$ cat config.mk
export PLATFORM = asap7
export DESIGN_NAME = zoom_sequencer
export DESIGN_NICKNAME = d
export VERILOG_FILES = /design/src/rtl/zoom_pkg.sv /design/src/rtl/button_conditioner.sv /design/src/rtl/zoom_sequencer.sv
export SDC_FILE = /design/constraint.sdc
export NUM_CORES = 1
export LEC_CHECK = 0
export BUFFER_PORTS_ARGS = -buffer_cell BUFx2_ASAP7_75t_R
export CAP_MARGIN = 20
export CORE_ASPECT_RATIO = 2
export CORE_UTILIZATION = 45
export CORNER = WC
export CTS_CLUSTER_SIZE = 10
export DETAILED_ROUTE_END_ITERATION = 12
export PLACE_DENSITY_LB_ADDON = 0.05
export REMOVE_ABC_BUFFERS = 1
export SETUP_SLACK_MARGIN = 30.0
export SYNTH_ARGS = -nofsm -noshare
export SYNTH_HDL_FRONTEND = slang
export SYNTH_SLANG_ARGS = --single-unit
$ cat constraint.sdc
# times in ps, capacitances in fF
create_clock -name CLK -period 772 [get_ports CLK]
set_clock_uncertainty 5 [all_clocks]
set_input_delay 115.8 -clock CLK [delete_from_list [all_inputs] [get_ports CLK]]
set_output_delay 115.8 -clock CLK [all_outputs]
set_load 3 [all_outputs]
$ cat src/rtl/zoom_pkg.sv
// Shared encodings for the zoom sequencer: image state, algorithm codes and FSM states.
package zoom_pkg;

    typedef enum logic [1:0] {
        ST_DEFAULT  = 2'd0,
        ST_ENLARGED = 2'd1,
        ST_REDUCED  = 2'd2
    } image_state_e;

    localparam int ALG_NN = 0;
    localparam int ALG_PR = 1;
    localparam int ALG_DC = 2;
    localparam int ALG_BA = 3;

    typedef enum logic [1:0] {
        FSM_IDLE  = 2'd0,
        FSM_START = 2'd1,
        FSM_WAIT  = 2'd2
    } seq_state_e;

endpackage

$ cat src/rtl/button_conditioner.sv
// Synchronises and debounces one raw active-low button; pulses PRESS on a debounced press.
module button_conditioner #(
    parameter int DEBOUNCE_CYCLES = 50000
) (
    input  logic CLK,
    input  logic RESET_N,
    input  logic BTN_N,
    output logic PRESS
);

    localparam int CNT_W = (DEBOUNCE_CYCLES < 2) ? 1 : $clog2(DEBOUNCE_CYCLES + 1);
    localparam logic [CNT_W-1:0] CNT_LAST = CNT_W'(DEBOUNCE_CYCLES - 1);

    logic             sync1_q, sync2_q;
    logic             deb_q, deb_d;
    logic             press_q, press_d;
    logic [CNT_W-1:0] cnt_q, cnt_d;

    always_comb begin
        deb_d = deb_q;
        cnt_d = '0;
        if (sync2_q != deb_q) begin
            if (cnt_q == CNT_LAST) begin
                deb_d = sync2_q;
            end else begin
                cnt_d = cnt_q + 1'b1;
            end
        end
        press_d = deb_q & ~deb_d;
    end

    always_ff @(posedge CLK or negedge RESET_N) begin
        if (!RESET_N) begin
            sync1_q <= 1'b1;
            sync2_q <= 1'b1;
            deb_q   <= 1'b1;
            cnt_q   <= '0;
            press_q <= 1'b0;
        end else begin
            sync1_q <= BTN_N;
            sync2_q <= sync1_q;
            deb_q   <= deb_d;
            cnt_q   <= cnt_d;
            press_q <= press_d;
        end
    end

    assign PRESS = press_q;

endmodule

$ cat src/rtl/zoom_sequencer.sv
// Button-driven algorithm selector and zoom-level tracker with a START/DONE coprocessor handshake.
module zoom_sequencer
    import zoom_pkg::*;
#(
    parameter int NUM_ALGS        = 4,
    parameter int NUM_ENLARGE     = 2,
    parameter int MAX_ENL         = 2,
    parameter int MAX_RED         = 2,
    parameter int LVL_W           = 4,
    parameter int DEBOUNCE_CYCLES = 50000,
    localparam int ALG_W          = $clog2(NUM_ALGS)
) (
    input  logic             CLK,
    input  logic             RESET_N,
    input  logic             BTN_ALG,
    input  logic             BTN_APPLY,
    input  logic             DONE,
    output logic [ALG_W-1:0] ALGORITHM,
    output logic [ALG_W-1:0] OP_ALG,
    output logic             START,
    output logic             BUSY,
    output logic             REJECT,
    output logic [LVL_W-1:0] ZOOM_LEVEL,
    output logic [1:0]       IMAGE_STATE
);

    localparam logic [ALG_W-1:0] ALG_LAST = ALG_W'(NUM_ALGS - 1);

    logic alg_press, apply_press;

    button_conditioner #(.DEBOUNCE_CYCLES(DEBOUNCE_CYCLES)) u_btn_alg (
        .CLK     (CLK),
        .RESET_N (RESET_N),
        .BTN_N   (BTN_ALG),
        .PRESS   (alg_press)
    );

    button_conditioner #(.DEBOUNCE_CYCLES(DEBOUNCE_CYCLES)) u_btn_apply (
        .CLK     (CLK),
        .RESET_N (RESET_N),
        .BTN_N   (BTN_APPLY),
        .PRESS   (apply_press)
    );

    seq_state_e              state_q, state_d;
    logic        [ALG_W-1:0] alg_q, alg_d;
    logic        [ALG_W-1:0] op_alg_q, op_alg_d;
    logic                    start_q, start_d;
    logic                    busy_q, busy_d;
    logic                    reject_q, reject_d;
    logic signed [LVL_W-1:0] level_q, level_d;
    logic signed [LVL_W-1:0] target_q, target_d;
    image_state_e            img_q, img_d;
    int                      tgt;

    always_comb begin
        state_d  = state_q;
        alg_d    = alg_q;
        op_alg_d = op_alg_q;
        start_d  = 1'b0;
        busy_d   = busy_q;
        reject_d = 1'b0;
        level_d  = level_q;
        target_d = target_q;

        if (alg_press) begin
            alg_d = (alg_q == ALG_LAST) ? '0 : alg_q + 1'b1;
        end

        // Range check in full int width so the step cannot wrap inside LVL_W bits.
        tgt = (int'(alg_q) < NUM_ENLARGE) ? int'(level_q) + 1 : int'(level_q) - 1;

        case (state_q)
            FSM_IDLE: begin
                if (apply_press) begin
                    if (tgt > MAX_ENL || tgt < -MAX_RED) begin
                        reject_d = 1'b1;
                    end else begin
                        op_alg_d = alg_q;
                        start_d  = 1'b1;
                        busy_d   = 1'b1;
                        target_d = LVL_W'(tgt);
                        state_d  = FSM_START;
                    end
                end
            end
            FSM_START: state_d = FSM_WAIT;
            FSM_WAIT: begin
                if (DONE) begin
                    level_d = target_q;
                    busy_d  = 1'b0;
                    state_d = FSM_IDLE;
                end
            end
            default: state_d = FSM_IDLE;
        endcase

        if (level_d == '0) begin
            img_d = ST_DEFAULT;
        end else if (level_d[LVL_W-1]) begin
            img_d = ST_REDUCED;
        end else begin
            img_d = ST_ENLARGED;
        end
    end

    always_ff @(posedge CLK or negedge RESET_N) begin
        if (!RESET_N) begin
            state_q  <= FSM_IDLE;
            alg_q    <= '0;
            op_alg_q <= '0;
            start_q  <= 1'b0;
            busy_q   <= 1'b0;
            reject_q <= 1'b0;
            level_q  <= '0;
            target_q <= '0;
            img_q    <= ST_DEFAULT;
        end else begin
            state_q  <= state_d;
            alg_q    <= alg_d;
            op_alg_q <= op_alg_d;
            start_q  <= start_d;
            busy_q   <= busy_d;
            reject_q <= reject_d;
            level_q  <= level_d;
            target_q <= target_d;
            img_q    <= img_d;
        end
    end

    assign ALGORITHM   = alg_q;
    assign OP_ALG      = op_alg_q;
    assign START       = start_q;
    assign BUSY        = busy_q;
    assign REJECT      = reject_q;
    assign ZOOM_LEVEL  = level_q;
    assign IMAGE_STATE = img_q;

endmodule

==> results of run 1 <==
-- power by group through the flow --
| stage | Combinational (mW) | Clock, mW | Sequential, mW |
|---|---|---|---|
| 3_3_place_gp | 0.00594 | 0 | 0.0432 |
| 4_1_cts | 0.00596 | 0.0544 | 0.0421 |
| 5_1_grt | 0.00647 | 0.0563 | 0.0421 |
| 3_5_place_dp | 0.00596 | 0 | 0.0432 |
| 6_report | 0.00597 | 0.0533 | 0.0421 |
| 2_1_floorplan | 0.00394 | 0 | 0.0430 |
-- per-layer routing --
layer / part of all wire, % / vias to the layer above / wire length, um
M4: 4.1 / 23 / 27
M6: 0 / 0 / 0
M2: 34 / 1390 / 220
M7: 0 / - / 0
M1: - / 938 / -
M5: 3.1 / 0 / 20
M3: 59 / 70 / 385
-- registers in the layout (all words and copies together) (netlist names), 2 cells and up --
| name | count |
|---|---|
| target_q | 4 |
| u_btn_apply.cnt_q | 16 |
| state_q | 2 |
| ZOOM_LEVEL | 3 |
| u_btn_alg.cnt_q | 16 |
| IMAGE_STATE | 2 |
| ALGORITHM | 2 |
| OP_ALG | 2 |
-- cell usage in the layout (no fill, tap or decap), types with 7 or more instances in the layout --
cell type and count:
OR2x2 7, AND3x1 32, BUFx2 19, XOR2x2 9
TIEHIx1 58, OA21x2 9, AND2x2 8, NAND2x1 29
OR3x1 16, AND4x1 9, BUFx4 9, INVx1 31
DFFASRHQNx1 58
-- cell families (layout without fill, tap and decap cells) --
logic type	after synthesis	in the layout	synth area share (%)
simple gates	121	121	28.6
fa+ha+maj	1	1	0.519
other cells	1	58	0.111
compound gates	22	22	5.90
buf+inv	34	65	4.01
flops	58	58	55.9
xor+xnor	12	12	4.90
-- cell usage after synthesis, drive strengths merged, types with 3 or more instances --
cell type  instances  area (um^2)
OR2                9        0.846
AO21               6        0.525
OR4                3        0.321
OAI21              4        0.467
AND4               9        0.919
INV               31         1.36
OR3               16         1.40
OR5                5        0.612
NAND2             30         2.68
NOR2               5        0.437
AND3              32         2.80
DFFASRHQN         58         22.0
AND2               9        0.846
BUF                3        0.219
XNOR2              3        0.481
XOR2               9         1.44
OA21               9        0.919
-- final cells by class --
type	count	area, um^2
tie	58	2.54
clock inverter	3	0.248
multi-input combinational	156	15.7
clock buffer	13	1.47
inverter	31	1.36
sequential	58	22.0
fill	474	37.3
timing repair buffer	18	1.33
tap	96	2.80
-- through the flow --
step                      hold slack [ps]  area (um^2)  util, %
after floorplan                      62.2         41.6        -
after global routing                 11.6         47.4     56.0
after CTS                            17.3         47.4     56.0
after detailed placement             63.9         45.7     54.0
after global placement               62.9         45.7     54.0
final                                20.8         47.4     56.0
-- how the worst max path moves through the flow --
stage | start | end | slack (ps) | depth (start not counted)
3_3_place_gp | ALGORITHM[1]$_DFFE_PN0P_ | target_q[2]$_DFFE_PN0P_ | 191 | 8
6_report | ALGORITHM[1]$_DFFE_PN0P_ | target_q[2]$_DFFE_PN0P_ | 171 | 6
4_1_cts | ALGORITHM[1]$_DFFE_PN0P_ | OP_ALG[0]$_DFFE_PN0P_ | 178 | 8
2_1_floorplan | ALGORITHM[1]$_DFFE_PN0P_ | target_q[2]$_DFFE_PN0P_ | 191 | 8
5_1_grt | ALGORITHM[1]$_DFFE_PN0P_ | OP_ALG[1]$_DFFE_PN0P_ | 153 | 6
3_5_place_dp | ALGORITHM[1]$_DFFE_PN0P_ | target_q[2]$_DFFE_PN0P_ | 182 | 6
==> qor.yml, run 1 <==
cts_tree: "done"
grt_pass1_wl_um: 1090
areaGrowthSynthToFinish_pct: 20.7
clkPwrFrac_pct: 52.6
drive_gt1_share_pct: 22.8
cts_resized: 0
async_flop_share_pct: 100
share_comb_of_total_power_pct: 5.9
dp_hpwl_um: 486
ys.flop_type: "DFFASRHQNx1"
tritoncts.num_buffers: 9
cp_slowest_cell: "FAx1"
grt_usage_pct: 6.68
drc_errors: 0
cp_num_buf_inv: 1
ant_nets: 0
clock_path_buffers: 2
busiest_layer: "M3"
p_seq_share_pct: 41.5
fin_crit_ps: 601
vias_per_cell: 5.59
path_class: "flip-flop to flip-flop"
power.total_mw: 0.101
grtUsagem4_pct: 1.85
wl_um: 653
postCtsHoldBufs: 0
rr_startpoint: "ALGORITHM[1]$_DFFE_PN0P_"
root_buffer: "BUFx4"
r2r_cells: 6
ys_seq_area_share_pct: 55.9
clk_latency_ps: 89
hold_path.startpoint: "BTN_ALG"
port_buffers: 17
cp-start-kind: "flip-flop"
std_cell_rows: 48
cp_max_fo: 8
dieArea_um2: 131
whs_endpoint: "u_btn_alg.sync1_q$_DFF_PN1_"
dp.cells: 417
p_per_area_nw_per_um2: 2140
design.core.area_um2: 84.7
vias: 2421
cts.clk_slew.worst_paths_ps: 30
crit_family: "adder cells"
worstPathArrival_ps: 654
start_util_pct: 46.4
setup_violations: 0
critPathRequiredTime_ps: 825
max_stage_delay_ps: 143
final_cells: 433
path_cells: "INVx1 -> FAx1 -> OR5x1 -> AO21x1 -> NAND2x2 -> OA21x2"
synth_cells: 249
ys.warnings.count: 1
dp_slack_ps: 182
internal-power_mw: 0.0707
endpoint_kind: "flip-flop"
first_iter_violations: 14
r2r_slack_ps: 171
clock-sinks: 58
grt_pass1_vias: 2366
maxSlewHeadroom_pct: 34.1
io_pins: 18
p_sw_mw: 0.0302
syn_area_per_cell_um2: 0.158
cts_setup_buffers: 0
fmax_mhz: 1670
timing.rr.end: "target_q[2]$_DFFE_PN0P_"
swShare_pct: 29.8
hold_depth: 1
die_x_um: 8.61
gp_congestion: 0.544
use_m3_pct: 15.4
firstDrtPassIters: 2
fin_crit_sh_pct: 77.8
grtUsagem2_pct: 11.9
setup_slack_ps: 171
num_antenna_cells: 0
hold_viol: 0
slew_violations: 0
ir_drop_uv: 773
status: "finished clean"
syn_area_um2: 39.3
nets: 338
h-tree-depth: 3
grt_max_degree: 44
worst_pin_slew_ps: 211
p_leak_nw: 456
tns_ps: 0
synth_cell_type_count: 28
wl_per_cell_um: 1.51
rsz0062_at_grt: "false"
synth-seq-cells: 58
chipHeight_um: 15.2
hp-class: "input port to flip-flop"
drv_cap: 0
grt.overflow.total: 0
No activity file was read; power rests on OpenSTA's default activity.
==> run 2, diff against run 1 <==
--- a/config.mk
+++ b/config.mk
@@ -5,6 +5,7 @@
 export SDC_FILE = /design/constraint.sdc
 export NUM_CORES = 1
 export LEC_CHECK = 0
+export ABC_AREA = 1
 export BUFFER_PORTS_ARGS = -buffer_cell BUFx2_ASAP7_75t_R
 export CAP_MARGIN = 20
 export CORE_ASPECT_RATIO = 2
==> constraint.sdc (replaced) <==
# times in ps, capacitances in fF
create_clock -name CLK -period 581 [get_ports CLK]
set_clock_uncertainty 5 [all_clocks]
set_input_delay 87.15 -clock CLK [delete_from_list [all_inputs] [get_ports CLK]]
set_output_delay 87.15 -clock CLK [all_outputs]
set_load 3 [all_outputs]
==> run 2 against run 1 <==
Largest cell class unchanged. Final cell count up 12%. Non-clock buffer count up 5. Core utilization down 1.7 points. Largest power group unchanged. Wire length up 4.6%.
==> qor.yml, run 2 <==
cts_resized: 0
cts.clk_slew.worst_paths_ps: 29
slew_violations: 0
wl_m2_um: 227
hp-class: "input port to flip-flop"
io_pins: 18
p_leak_nw: 474
drc_errors: 0
max_stage_delay_ps: 124
dp_hpwl_um: 503
syn_area_um2: 43.5
timing.rr.end: "REJECT$_DFF_PN0_"
yosys.area.top_type: "DFFASRHQNx1"
clk_latency_ps: 87
areaGrowthSynthToFinish_pct: 19.0
vias: 2652
nets: 385
worst_pin_slew_ps: 225
rsz0062_at_grt: "false"
chipHeight_um: 15.9
r2r_slack_ps: 95
maxSlewHeadroom_pct: 29.8
ys.flop_type: "DFFASRHQNx1"
yosysTopAreaCellShare_pct: 50.6
cp_max_fo: 5
dp_slack_ps: 49.7
tritoncts.num_buffers: 9
ys_seq_area_share_pct: 50.6
path_class: "flip-flop to flip-flop"
final_cell_mix: "58 x DFFASRHQNx1, 58 x TIEHIx1, 50 x INVx1, 31 x NAND2x1, 24 x BUFx2"
status: "finished clean"
ant_nets: 0
synth-seq-cells: 58
cp-startpoint: "ALGORITHM[1]$_DFFE_PN0P_"
cp-start-kind: "flip-flop"
cp_slowest_cell: "DFFASRHQNx1"
fmax_mhz: 2060
rr_startpoint: "ALGORITHM[1]$_DFFE_PN0P_"
m3WireLength_um: 394
std_cell_rows: 51
design.core.area_um2: 95.2
synthTopCellsByCount: "58 x DFFASRHQNx1, 50 x INVx1, 31 x NAND2x1, 23 x NOR2x1"
vias_per_cell: 5.46
clock_path_buffers: 2
ir_drop_uv: 830
cts_tree: "done"
top_regs: "u_btn_alg.cnt_q x16, u_btn_apply.cnt_q x16, target_q x4"
worstSetupEndpoint: "REJECT$_DFF_PN0_"
tns_ps: 0
synthTopCellsByArea: "DFFASRHQNx1 51%, NAND2x1 6.2%, OAI21x1 5.6%"
grt_pass1_wl_um: 1140
wl_per_cell_um: 1.41
fin_crit_sh_pct: 83.6
synth_cells: 297
firstDrtPassIters: 2
grt_usage_pct: 6.47
route.m4.wl_um: 37
worstPathArrival_ps: 539
syn_area_per_cell_um2: 0.146
critPathRequiredTime_ps: 634
synth_cell_type_count: 26
clock-sinks: 58
path_cells: "INVx2 -> FAx1 -> NOR2x1 -> INVx1 -> OAI21x1 -> NAND2x1 -> AND3x1"
fin_crit_ps: 486
async_flop_share_pct: 100
h-tree-depth: 3
grt.overflow.total: 0
start_util_pct: 45.7
hold_depth: 2
root_buffer: "BUFx4"
dieArea_um2: 142
port_buffers: 17
setup_slack_ps: 95.3
hold_viol: 0
die_x_um: 8.95
setup_violations: 0
r2r_cells: 7
wl_um: 683
gp_congestion: 0.548
ys.warnings.count: 1
yosysMostFrequentCell: "DFFASRHQNx1"
grt_pass1_vias: 2498
grt_max_degree: 46
drive_gt1_share_pct: 19.0
endpoint_kind: "flip-flop"
p_per_area_nw_per_um2: 3010
num_antenna_cells: 0
first_iter_violations: 23
drv_cap: 0
-- run 2: cell types whose count changed in the layout (fill, tap and decap cells not counted), sizes merged, moves of 5 or more --
cell	delta
OR3	-8
NOR2	+18
BUF	+7
AND3	-11
OR2	-6
AOI21	+13
OR5	-5
OR4	+5
AND4	-8
OAI21	+17
INV	+24
-- run 2: routing by layer --
metal / GRT usage [%] / part of all wire, % / vias up
M1: - / - / 1030
M2: 12.0 / 33 / 1513
M3: 14.7 / 58 / 86
M4: 1.57 / 5.4 / 23
M5: 3.00 / 3.5 / 0
M6: 0 / 0 / 0
M7: 0 / 0 / -
-- run 2: logic make-up (layout without fill, tap and decap cells) --
logic type                 count (synthesis)  in the layout  share of synthesized area, %
AOI/OAI and AO/OA                         47             47                          12.2
xor gates and xnor gates                  12             12                          4.49
adders and majority gates                  1              1                         0.469
buffers and inverters                     66             96                          7.68
DFF                                       58             58                          50.6
other                                      1             58                         0.101
and+or+nand+nor                          112            112                          24.4
-- run 2: worst max-delay path: cells and delay by family (launching register included) --
family                     cells  cell delay, ps
DFF                            1             124
and+or+nand+nor                3             145
adders and majority gates      1              89
buffers and inverters          2              72
AOI/OAI and AO/OA              1              21
-- run 2: timing repair --
item                                    CTS  global route
endpoints found under the setup margin    0             2
hold buffers                              2             0
hold endpoints to repair                  2             0
setup buffers                             0             2
-- run 2: per-stage QoR --
step | area [um^2] | util [%] | hold WS [ps] | power, mW | cells
after floorplan | 45.2 | - | 39.3 | 0.0789 | 345
after global placement | 49.6 | 52.1 | 64.1 | 0.0854 | 466
after detailed placement | 49.6 | 52.1 | 63.7 | 0.0855 | 466
after CTS | 51.5 | 54.1 | 15.4 | 0.158 | 484
after global routing | 51.7 | 54.4 | 12.2 | 0.162 | 486
final | 51.7 | 54.4 | 19.5 | 0.156 | 486
-- run 2: cell type report --
cell class              count  area (um^2)
inverters                  57         2.60
well taps                 102         2.97
multi-input cells         172         18.1
fillers                   554         43.4
flip-flops and latches     58         22.0
repair buffers             23         1.76
tie cells                  58         2.54
clock inverters             1       0.0729
clock buffers              15         1.69
-- run 2: worst min-delay path by stage --
| stage | startpoint | endpoint | slack, ps |
|---|---|---|---|
| floorplan | RESET_N | u_btn_alg.deb_q$_DFF_PN1_ | 39 |
| global placement | u_btn_apply.sync1_q$_DFF_PN1_ | u_btn_apply.sync2_q$_DFF_PN1_ | 64 |
| detailed placement | u_btn_apply.sync1_q$_DFF_PN1_ | u_btn_apply.sync2_q$_DFF_PN1_ | 64 |
| CTS | BTN_APPLY | u_btn_apply.sync1_q$_DFF_PN1_ | 15 |
| global route | BTN_ALG | u_btn_alg.sync1_q$_DFF_PN1_ | 12 |
| finish | BTN_ALG | u_btn_alg.sync1_q$_DFF_PN1_ | 20 |
-- run 2: report_power, final --
part	internal [mW]	leakage, nW	switching (mW)
combinational	0.00772	334	0.0158
clock	0.0407	29.6	0.0311
sequential	0.0578	110	0.00221
==> run 3, diff against run 2 <==
--- a/config.mk
+++ b/config.mk
@@ -5,7 +5,7 @@
 export SDC_FILE = /design/constraint.sdc
 export NUM_CORES = 1
 export LEC_CHECK = 0
-export ABC_AREA = 1
+export ABC_AREA = 0
 export BUFFER_PORTS_ARGS = -buffer_cell BUFx2_ASAP7_75t_R
 export CAP_MARGIN = 20
 export CORE_ASPECT_RATIO = 2
==> constraint.sdc (replaced) <==
# times in ps, capacitances in fF
create_clock -name CLK -period 500 [get_ports CLK]
set_clock_uncertainty 5 [all_clocks]
set_input_delay 75 -clock CLK [delete_from_list [all_inputs] [get_ports CLK]]
set_output_delay 75 -clock CLK [all_outputs]
set_load 3 [all_outputs]
==> run 3 against run 2 <==
Power up 9.7%. Clock power up 33%. Largest power group unchanged. Via count up 0.45%. Count of clock-buffer cells in the layout up 1. Critical path depth down 1. Wire length up 4.0%. Flip-flop and latch count unchanged. Hold slack worse by 17 ps. Critical path type unchanged. Non-clock buffer count up 43. Fmax down 2.2%.
==> qor.yml, run 3 (synthesis gave the netlist of run 1 again) <==
dieArea_um2: 131
status: "finished clean"
design.core.area_um2: 84.7
vias_per_cell: 5.54
cts_tree: "done"
cp-startpoint: "u_btn_apply.cnt_q[0]$_DFF_PN0_"
clock_path_buffers: 2
drive_gt1_share_pct: 34.3
areaGrowthSynthToFinish_pct: 32.6
firstDrtPassIters: 3
grtUsagem2_pct: 12.0
wl_per_cell_um: 1.48
clk_latency_ps: 88
drc_errors: 0
rsz0062_at_grt: "true"
fmax_mhz: 2010
wl_um: 710
wl_m2_um: 230
m3WireLength_um: 422
first_iter_violations: 36
fin_crit_ps: 497
root_buffer: "BUFx4"
path_class: "flip-flop to flip-flop"
p_per_area_nw_per_um2: 3280
critPathRequiredTime_ps: 552
hold_viol: 0
maxSlewHeadroom_pct: 44.4
io_pins: 18
design_area_um2: 52.1
grt_pass1_wl_um: 1170
tritoncts.num_buffers: 9
setup_violations: 0
slew_violations: 0
vias: 2664
cts.clk_slew.worst_paths_ps: 29
final_cell_mix: "58 x DFFASRHQNx1, 58 x TIEHIx1, 56 x BUFx2, 32 x AND3x1"
rr_startpoint: "u_btn_apply.cnt_q[0]$_DFF_PN0_"
dp.cells: 453
cp_max_fo: 2
clock-sinks: 58
die_x_um: 8.61
top_regs: "u_btn_alg.cnt_q x16, u_btn_apply.cnt_q x16, target_q x4"
worst_pin_slew_ps: 178
ir_drop_uv: 813
cp-start-kind: "flip-flop"
start_util_pct: 46.4
use_m3_pct: 16.9
placed_area_um2: 48.4
grt_pass1_vias: 2630
gp_congestion: 0.538
chipHeight_um: 15.2
grtUsagem4_pct: 2.07
h-tree-depth: 3
dp_hpwl_um: 524
final_cells: 481
p_leak_nw: 565
fin_crit_sh_pct: 99.3
worstPathArrival_ps: 549
std_cell_rows: 48
grt_usage_pct: 7.06
grt.overflow.total: 0
endpoint_kind: "flip-flop"
route.m4.wl_um: 30
grt_max_degree: 37
port_buffers: 17
ant_nets: 0
hp-class: "input port to asynchronous set/reset pin"
num_antenna_cells: 0
nets: 386
fillers: 460
busiest_layer: "M3"
drv_cap: 0
[run 3: cell count changes in the layout (fill, tap and decap cells not counted), sizes merged, moves of 11 or more]
cell and change:
AND3 +11, AOI21 -13, BUF +44, INV -27, NOR2 -18, OAI21 -17
[run 3: worst paths after layout]
kind | slack, ps | to | depth (start not counted)
max | 3 | u_btn_apply.cnt_q[15]$_DFF_PN0_ | 6
min | 2 | REJECT$_DFF_PN0_ | 1
max reg2reg | 3 | u_btn_apply.cnt_q[15]$_DFF_PN0_ | 6
min reg2reg | 64 | u_btn_apply.sync2_q$_DFF_PN1_ | 1
max in group asynchronous | 344 | u_btn_apply.cnt_q[12]$_DFF_PN0_ | 2
min in group CLK | 6 | u_btn_alg.sync1_q$_DFF_PN1_ | 2
[run 3: layout make-up]
cell class	count	area (um^2)	area share, %
Multi-Input combinational cell	156	16.1	30.9
Clock buffer	16	2.07	3.97
Tie cell	58	2.54	4.87
Tap cell	96	2.80	5.37
Timing Repair Buffer	66	5.23	10.0
Sequential cell	58	22.0	42.2
Inverter	31	1.40	2.69
[run 3: power by group]
| part | internal [mW] | leakage, nW | switching [mW] | total, mW |
|---|---|---|---|---|
| Clock | 0.0593 | 36.5 | 0.0363 | 0.0957 |
| Combinational | 0.00351 | 419 | 0.00743 | 0.0114 |
| Sequential | 0.0632 | 110 | 0.000723 | 0.0641 |
[run 3: stage by stage]
step | power, mW | util, % | TNS, ps | hold slack, ps | setup WS, ps
2_1_floorplan | 0.0723 | - | -637 | 27.2 | -81.4
3_3_place_gp | 0.0767 | 57.1 | -25.1 | 63.2 | -6.81
3_5_place_dp | 0.0767 | 57.1 | -71.1 | 64.9 | -13.5
4_1_cts | 0.172 | 60.5 | 0 | 3.49 | 4.63
5_1_grt | 0.176 | 61.5 | -9.30 | 0.801 | -2.24
6_report | 0.171 | 61.5 | 0 | 2.50 | 3.40
[run 3: metal layers]
metal,share of wire [%],up-vias
M7,0,-
M6,0,0
M5,3.7,0
M4,4.2,22
M3,59,72
M2,32,1537
M1,-,1033
[run 3: what timing repair did]
action | CTS | global route
gates resized for setup | 8 | 9
pin swaps | 15 | 12
hold buffers | 2 | 0
endpoints found under the setup margin | 12 | 15
hold endpoints to repair | 2 | 0
setup buffers | 4 | 6
[run 3: worst max-delay path, cell delays in order (launching register included)]
cell and delay (ps):
DFFASRHQNx1 95, OR5x2 93, OR5x2 91, OR3x1 52, OR3x1 51, XOR2x2 53
AND2x4 26
